<file path="src/rtl/sdram_ex_pkg.sv">
// Shared definitions for the SDRAM example traffic path: LFSR polynomial and
// checker state encoding, used by both the write generator and the read checker.
package sdram_ex_pkg;

  // XOR mask folded into bits 4:2 when the outgoing bit q7 is set
  localparam logic [7:0] LFSR8_TAPS = 8'b0001_1100;

  typedef logic [1:0] chk_state_t;

  localparam chk_state_t ST_IDLE  = 2'd0;
  localparam chk_state_t ST_CHECK = 2'd1;
  localparam chk_state_t ST_DONE  = 2'd2;

  function automatic logic [7:0] lfsr8_next(input logic [7:0] q);
    return {q[6:0], q[7]} ^ (q[7] ? LFSR8_TAPS : 8'h00);
  endfunction

endpackage

</file>
<file path="src/rtl/sdram_ex_lfsr8_lane.sv">
// One byte lane of the pattern regenerator: seedable 8-bit LFSR that reloads
// on reset or load and steps only when advance is asserted.
module sdram_ex_lfsr8_lane #(
  parameter logic [7:0] SEED = 8'h20
) (
  input  logic       i_clk,
  input  logic       i_reset,
  input  logic       i_load,
  input  logic       i_advance,
  output logic [7:0] o_q
);
  import sdram_ex_pkg::*;

  logic [7:0] r_q;

  always_ff @(posedge i_clk) begin
    if (i_reset || i_load) begin
      r_q <= SEED;
    end else if (i_advance) begin
      r_q <= lfsr8_next(r_q);
    end
  end

  assign o_q = r_q;

endmodule

</file>
<file path="config.mk">
export PLATFORM = ihp-sg13g2
export DESIGN_NAME = sdram_ex_lfsr8_lane
export DESIGN_NICKNAME = d
export VERILOG_FILES = /design/src/rtl/sdram_ex_pkg.sv /design/src/rtl/sdram_ex_lfsr8_lane.sv
export SDC_FILE = /design/constraint.sdc
export NUM_CORES = 1
export LEC_CHECK = 0
export ABC_AREA = 1
export BUFFER_PORTS_ARGS = -buffer_cell sg13g2_buf_2
export CORE_AREA = 20 20 83 86
export DETAILED_ROUTE_END_ITERATION = 10
export DIE_AREA = 0 0 103 106
export PLACE_DENSITY = 0.41
export SLEW_MARGIN = 10
export SYNTH_ARGS = -nofsm -noshare
export SYNTH_HDL_FRONTEND = slang
export SYNTH_SLANG_ARGS = --single-unit
</file>
<file path="constraint.sdc">
create_clock -name i_clk -period 0.8 [get_ports i_clk]
set_input_delay 0.16 -clock i_clk [delete_from_list [all_inputs] [get_ports i_clk]]
set_output_delay 0.16 -clock i_clk [all_outputs]
set_load 0.005 [all_outputs]
</file>
==> results of run 1 <==
## worst min-delay path: cells and delay by family
kind	cells	cell delay [ns]
AO/OA/AOI/OAI	1	0.03
buffers and inverters	1	0.05
AND/OR/NAND/NOR	2	0.09
## path summary, 6_finish.rpt
kind	end	from	cells past startpoint
max	o_q[7]	o_q[7]$_SDFFE_PP0P_	1
min	o_q[4]$_SDFFE_PP0P_	i_load	4
max reg2reg	o_q[4]$_SDFFE_PP0P_	o_q[7]$_SDFFE_PP0P_	2
min reg2reg	o_q[6]$_SDFFE_PP0P_	o_q[6]$_SDFFE_PP0P_	2
## report_power, final
part / internal, mW / switching, mW
Sequential: 0.545 / 0.00490
Combinational: 0.0206 / 0.0270
Clock: 0.0742 / 0.0869
## layer usage
layer | track usage [%] | vias to the layer above | part of all wire [%] | routed length [um]
Metal1 | - | 167 | - | -
Metal2 | 4.322 | 131 | 48 | 601
Metal3 | 3.456 | 0 | 52 | 648
Metal4 | 0 | 0 | 0 | 0
Metal5 | 0 | - | 0 | 0
## cell families (layout without fill, tap and decap cells)
| kind of cell | count (synthesis) | count (layout) |
|---|---|---|
| XOR/XNOR | 3 | 3 |
| buffers and inverters | 3 | 17 |
| flip-flops | 8 | 8 |
| AND/OR/NAND/NOR | 18 | 18 |
| other | 1 | 8 |
| AO/OA/AOI/OAI | 7 | 7 |
## metrics by stage
stage	hold WS [ns]	instances	worst slack, ns	util (%)
2_1_floorplan	0.2875	47	0.2750	-
3_3_place_gp	0.2980	58	0.1743	22.45
3_5_place_dp	0.3030	58	0.1815	22.45
4_1_cts	0.2050	61	0.08331	23.17
5_1_grt	0.2168	61	0.04215	23.17
6_report	0.2134	61	0.1008	23.17
## final cells by class
cell class	instances	share of cell area, %
Sequential cell	8	44.81
Timing Repair Buffer	12	12.24
Tie cell	8	6.639
Multi-Input combinational cell	28	30.29
Clock buffer	3	3.112
Inverter	2	2.905
## layout by cell type, fill, tap and decap left out
| master | netlist | routed |
|---|---|---|
| nand2_1 | 13 | 13 |
| dfrbpq_1 | 8 | 8 |
| nand2b_2 | 3 | 3 |
| tiehi | 1 | 8 |
| inv_2 | 1 | 1 |
| nor2_2 | 1 | 1 |
| buf_1 | 0 | 1 |
| nand3_1 | 1 | 1 |
| inv_8 | 1 | 1 |
| buf_2 | 0 | 14 |
| a21oi_1 | 7 | 7 |
| xnor2_1 | 3 | 3 |
==> flow_summary.yaml, run 1 <==
global_route:
  gr-usage-all-layers_pct: 1.917
  antenna_found_initial: 0
  grt_pass1_wl_um: 2152
  grt_pass1_vias: 349
  grt_max_degree: 9
  grt_overflow_total: 0
clocking:
  clockBufferDepth: 2
  tritoncts: "done"
  cts_buffers: 3
  clk_latency_ns: 0.15
  postCtsSetupBuffers: 0
  htreeDepth: 1
  cts_hold_buf: 0
  path_clk_slew_ns: 0.05
  clockRootBuffer: "buf_2"
  cts_sinks: 8
  cts_resized: 0
synthesis:
  synthesis.area_sq_um: 734.8
  synth-compound-area-share_pct: 8.642
  synthTopCellsByCount: "nand2_1, dfrbpq_1, a21oi_1"
  ys_ff_latch: 8
  yosys_most_used_dff: "dfrbpq_1"
  yosysUniqueCellTypes: 11
  yosys.area_share.xor_xnor_pct: 5.926
  ys_warn_count: 1
  synth.most_common_cell: "nand2_1"
  syn_inst: 40
  synth_top_area_cell: "dfrbpq_1"
  synth_top_area_share_pct: 53.33
  synth_area_leaders: "dfrbpq_1, nand2_1, a21oi_1"
  yosys.area_share.simple_pct: 21.48
  yosysSeqAreaShare_pct: 53.33
  avgSynthCellArea_sq_um: 18.37
  synth_comb_area_leader: "simple AND/OR/NAND/NOR gates"
  synthMuxAreaShare_pct: 0
finish:
  antenna_cells: 0
  largest_reg_flops: 8
  nets: 67
  multi_input_area_sq_um: 264.9
  synthToLayoutAreaGrowth_pct: 19.01
  fillers: 274
  design_area_sq_um: 874.5
  drive_above_1_share_pct: 32.79
  seq_area_sq_um: 391.9
die:
  coreArea_sq_mm: 0.003774
  initial_core_util_pct: 19.47
  boundaryPins: 12
  rows: 16
  die_area_sq_mm: 0.01092
  chipWidth_um: 103
  die_h_um: 106
  taps: 0
detailed_routing:
  drtIter0Drc: 14
  firstDrtPassIters: 2
  via_per_inst: 4.885
  drc: 0
  ant_nets: 0
  routed_wl_um: 1250
  num_vias: 298
  wl_per_cell_um: 20.49
run_status:
  status: "complete, no violations"
timing:
  drv_slew: 0
  rsz0062_at_grt: "no"
  final.setup.tns_ns: 0
  tightest_slew_ns: 0.1499
  slew-limit-headroom_pct: 94.02
  min_period_over_period_pct: 87.39
  drv_fanout: 0
  setup_viol: 0
  hold_viol: 0
  fin_crit_ns: 0.6992
  timing.fmax_mhz: 1430
  clock_skew_ns: 0.002576
worst_setup_path:
  cp_data_arrival_time_ns: 0.54
  cp.required_ns: 0.64
  reg2reg_slack_ns: 0.22
  critPathMaxStageDelay_ns: 0.27
  cp_max_fo: 6
  criticalPathCategory: "reg -> out"
  crit_slowest_cell: "dfrbpq_1"
  crit_path_cell_trace: "buf_2"
  critPathBufInv: 1
  startpoint_type: "flop"
  crit_family: "flip-flops"
  worst_setup_path_end_kind: "output pin"
job:
  cap_violations: 0
placement:
  gp_congestion: 0.4820
  dp_hpwl_um: 975.2
  io_buffers: 11
  postPlaceCellArea_sq_um: 847.3
min_path:
  min_path_type: "in -> reg"
power_and_ir_drop:
  ir_drop_mv: 3.077
  p_per_area_mw_per_mm2: 867.8
  total_power_mw: 0.7589
  leakagePower_nw: 181.6
(Power assumes the default switching activity.)
==> run 2, diff against run 1 <==
- CORE_AREA: 20 20 83 86 -> 25 25 88 91
- DIE_AREA: 0 0 103 106 -> 0 0 113 116
==> run 2 against run 1 <==
  * Total power decreased by 0.49%
  * Wire length increased by 4.8%
  * Utilization fell by 1.4 points
  * Critical path depth unchanged
  * Combinational power is 1% lower
  * Sequential share of layout area unchanged
  * Global-route usage fell by 0.33 points
  * Sequential cell count unchanged
  * Worst setup slack better by 0.010 ns
  * Largest power group unchanged
==> flow_summary.yaml, run 2 (synthesized netlist as in run 1, its figures left out) <==
finish:
  synthToLayoutAreaGrowth_pct: 19.01
  largest_reg_flops: 8
  layout_common_cells: "buf_2, nand2_1, dfrbpq_1, tiehi, a21oi_1"
  final_common_cell: "buf_2"
  fin_util_pct: 21.81
  design_area_sq_um: 874.5
  antenna_cells: 0
  stdcell_count: 61
  nets: 67
  drive_above_1_share_pct: 32.79
clocking:
  clockBufferDepth: 2
  clockRootBuffer: "buf_2"
  cts_sinks: 8
  htreeDepth: 1
  postCtsSetupBuffers: 0
  cts_buffers: 3
  path_clk_slew_ns: 0.05
  tritoncts: "done"
  cts_hold_buf: 0
  clk_latency_ns: 0.15
  cts_resized: 0
placement:
  io_buffers: 11
  postPlaceCellArea_sq_um: 847.3
  dp.cells: 58
  place_ws_ns: 0.1743
  dp_hpwl_um: 1126
  gp_congestion: 0.4938
run_status:
  status: "complete, no violations"
worst_setup_path:
  startpoint_type: "flop"
  critPathBufInv: 1
  crit_family: "flip-flops"
  critPathMaxStageDelay_ns: 0.26
  cp.required_ns: 0.64
  criticalPathCategory: "reg -> out"
  crit_path_cell_trace: "buf_2"
  cp_data_arrival_time_ns: 0.53
  cp_max_fo: 6
  worst_setup_path_end_kind: "output pin"
  crit_slowest_cell: "dfrbpq_1"
power_and_ir_drop:
  p_per_area_mw_per_mm2: 863.6
  leakagePower_nw: 193.0
  ir_drop_mv: 3.314
timing:
  min_period_over_period_pct: 86.14
  tightest_slew_ns: 0.1342
  drv_fanout: 0
  clock_skew_ns: 0.002940
  hold_viol: 0
  rsz0062_at_grt: "no"
  setup_viol: 0
  timing.fmax_mhz: 1451
  fin_crit_ns: 0.6891
  slew-limit-headroom_pct: 94.65
  drv_slew: 0
  fin_ws_ns: 0.1109
  final.setup.tns_ns: 0
global_route:
  grt_pass1_vias: 304
  grt_pass1_wl_um: 2095
  antenna_found_initial: 0
  gr-usage-all-layers_pct: 1.589
  grt_max_degree: 9
  grt_overflow_total: 0
die:
  chipWidth_um: 113
  taps: 0
  initial_core_util_pct: 18.33
  die_h_um: 116
  rows: 17
  coreArea_sq_mm: 0.004010
  die_area_sq_mm: 0.01311
  boundaryPins: 12
detailed_routing:
  via_per_inst: 4.705
  firstDrtPassIters: 2
  ant_nets: 0
  wl_metal4_um: 3
  num_vias: 287
  routed_wl_um: 1310
  highest-signal-layer: "Metal4"
  drt-metal2-wl_um: 642
  drc: 0
  wl_per_cell_um: 21.48
  wl_metal3_um: 664
  drtIter0Drc: 23
job:
  cap_violations: 0
min_path:
  min_path_type: "in -> reg"
[run 2: report_power, final]
part           switching [mW]  internal [mW]  total (mW)
Sequential            0.00501          0.545       0.550
Combinational          0.0265         0.0206      0.0471
Clock                  0.0834         0.0741       0.158
Total                   0.115          0.640       0.755
[run 2: per-layer routing]
layer   vias to the layer above  track usage, %
Metal2                      119           3.657
Metal4                        0               0
Metal3                        2           2.772
Metal1                      166               -
Metal5                        -               0
[run 2: final timing paths]
check	start	slack, ns	cells after the start	endpoint
worst max-delay path	o_q[7]$_SDFFE_PP0P_	0.11	1	o_q[7]
worst max register to register	o_q[7]$_SDFFE_PP0P_	0.22	2	o_q[3]$_SDFFE_PP0P_
worst min register to register	o_q[6]$_SDFFE_PP0P_	0.31	2	o_q[7]$_SDFFE_PP0P_
worst min-delay path	i_load	0.21	3	o_q[5]$_SDFFE_PP1P_
[run 2: cell type report]
type | count | area (sq um)
Multi-Input combinational cell | 28 | 264.9
Clock buffer | 3 | 27.22
Inverter | 2 | 25.40
Timing Repair Buffer | 12 | 107.1
Fill cell | 312 | 3135
Tie cell | 8 | 58.06
Sequential cell | 8 | 391.9
[run 2: metrics by stage]
stage               total power, mW  hold slack [ns]
floorplan                    0.5952           0.2875
global placement             0.6062           0.3040
detailed placement           0.6061           0.3091
CTS                          0.7669           0.2063
global route                 0.7977           0.2001
finish                       0.7552           0.2116
==> run 3, diff against run 2 <==
- PLACE_DENSITY: 0.41 -> 0.42
==> run 3 against run 2 <==
  * Critical endpoint unchanged
  * Clock-buffer cell count did not move
  * Worst setup slack got worse by 0.0095 ns
  * Total power fell by 0.44%
  * Sequential power barely moved
  * Largest cell class unchanged
  * Sequential cell count did not move
  * Clock skew rose by 0.0019 ns
  * Die area did not move
  * Register-to-register slack barely moved
==> flow_summary.yaml, run 3 (synthesized netlist as in run 1, its figures left out) <==
worst_setup_path:
  crit_family: "flip-flops"
  critPathBufInv: 1
  crit_path_cell_trace: "buf_2"
  startpoint_type: "flop"
  criticalPathCategory: "reg -> out"
  critPathMaxStageDelay_ns: 0.27
  cp_max_fo: 6
  reg2reg_slack_ns: 0.21
  cp_data_arrival_time_ns: 0.54
  cp.required_ns: 0.64
  worst_setup_path_end_kind: "output pin"
  crit_slowest_cell: "dfrbpq_1"
power_and_ir_drop:
  leakagePower_nw: 195.0
  ir_drop_mv: 4.575
  p_per_area_mw_per_mm2: 859.8
detailed_routing:
  drc: 0
  ant_nets: 0
  firstDrtPassIters: 3
  num_vias: 293
  via_per_inst: 4.803
  wl_per_cell_um: 21.00
  routed_wl_um: 1281
  drtIter0Drc: 38
timing:
  setup_viol: 0
  final.setup.tns_ns: 0
  slew-limit-headroom_pct: 94.14
  fin_crit_ns: 0.6986
  clock_skew_ns: 0.004810
  rsz0062_at_grt: "no"
  hold_viol: 0
  min_period_over_period_pct: 87.33
  drv_slew: 0
  drv_fanout: 0
  tightest_slew_ns: 0.1469
  timing.fmax_mhz: 1431
die:
  taps: 0
  die_area_sq_mm: 0.01311
  chipWidth_um: 113
  rows: 17
  coreArea_sq_mm: 0.004010
  boundaryPins: 12
  die_h_um: 116
  initial_core_util_pct: 18.33
placement:
  postPlaceCellArea_sq_um: 847.3
  dp_hpwl_um: 1083
  io_buffers: 11
  gp_congestion: 0.5037
global_route:
  grt_pass1_wl_um: 2066
  grt_overflow_total: 0
  antenna_found_initial: 0
  use_metal3_pct: 2.352
  metal2_usage_pct: 3.762
  gr-usage-all-layers_pct: 1.495
  grt_pass1_vias: 315
  grt_max_degree: 9
  use_metal4_pct: 0
  top_usage_layer: "Metal2"
clocking:
  path_clk_slew_ns: 0.05
  cts_sinks: 8
  clk_latency_ns: 0.15
  postCtsSetupBuffers: 0
  cts_hold_buf: 0
  htreeDepth: 1
  tritoncts: "done"
  cts_buffers: 3
  cts_resized: 0
  clockBufferDepth: 2
  clockRootBuffer: "buf_2"
run_status:
  status: "complete, no violations"
finish:
  final_common_cell: "buf_2"
  synthToLayoutAreaGrowth_pct: 19.01
  nets: 67
  fillers: 299
  layout_common_cells: "buf_2, nand2_1, dfrbpq_1, tiehi, a21oi_1"
  antenna_cells: 0
  design_area_sq_um: 874.5
  largest_reg_flops: 8
  drive_above_1_share_pct: 32.79
min_path:
  min_path_type: "in -> reg"
job:
  cap_violations: 0
## run 3: cell counts in the layout (fill, tap and decap cells not counted)
Identical to the previous run, type by type.
## run 3: path summary, 6_finish.rpt
path	from	endpoint	depth (start not counted)
min reg2reg	o_q[6]$_SDFFE_PP0P_	o_q[7]$_SDFFE_PP0P_	2
max reg2reg	o_q[7]$_SDFFE_PP0P_	o_q[2]$_SDFFE_PP0P_	2
min	i_load	o_q[4]$_SDFFE_PP0P_	4
max	o_q[7]$_SDFFE_PP0P_	o_q[7]	1
## run 3: layer usage
metal | wire length [um] | part of all wire [%]
Metal3 | 590 | 46
Metal5 | 0 | 0
Metal2 | 691 | 54
Metal4 | 0 | 0
## run 3: final cells by class
cell class | instances | area [sq um] | share of cell area [%]
sequential | 8 | 391.9 | 44.81
timing repair buffer | 12 | 107.1 | 12.24
inverter | 2 | 25.40 | 2.905
tie | 8 | 58.06 | 6.639
multi-input combinational | 28 | 264.9 | 30.29
clock buffer | 3 | 27.22 | 3.112
## run 3: where the power goes
| part | internal (mW) | switching (mW) |
|---|---|---|
| clock | 0.0740 | 0.0798 |
| combinational | 0.0206 | 0.0264 |
| sequential | 0.546 | 0.00519 |
| total | 0.640 | 0.111 |
## run 3: through the flow
stage / util, % / std cells / setup slack, ns / total power, mW / hold slack, ns
after global routing: 21.81 / 61 / 0.04160 / 0.7798 / 0.2210
after detailed placement: 21.13 / 58 / 0.1837 / 0.6061 / 0.3042
after global placement: 21.13 / 58 / 0.1865 / 0.6067 / 0.3109
after CTS: 21.81 / 61 / 0.08118 / 0.7594 / 0.2112
after floorplan: - / 47 / 0.2750 / 0.5952 / 0.2875
final: 21.81 / 61 / 0.1014 / 0.7519 / 0.2100
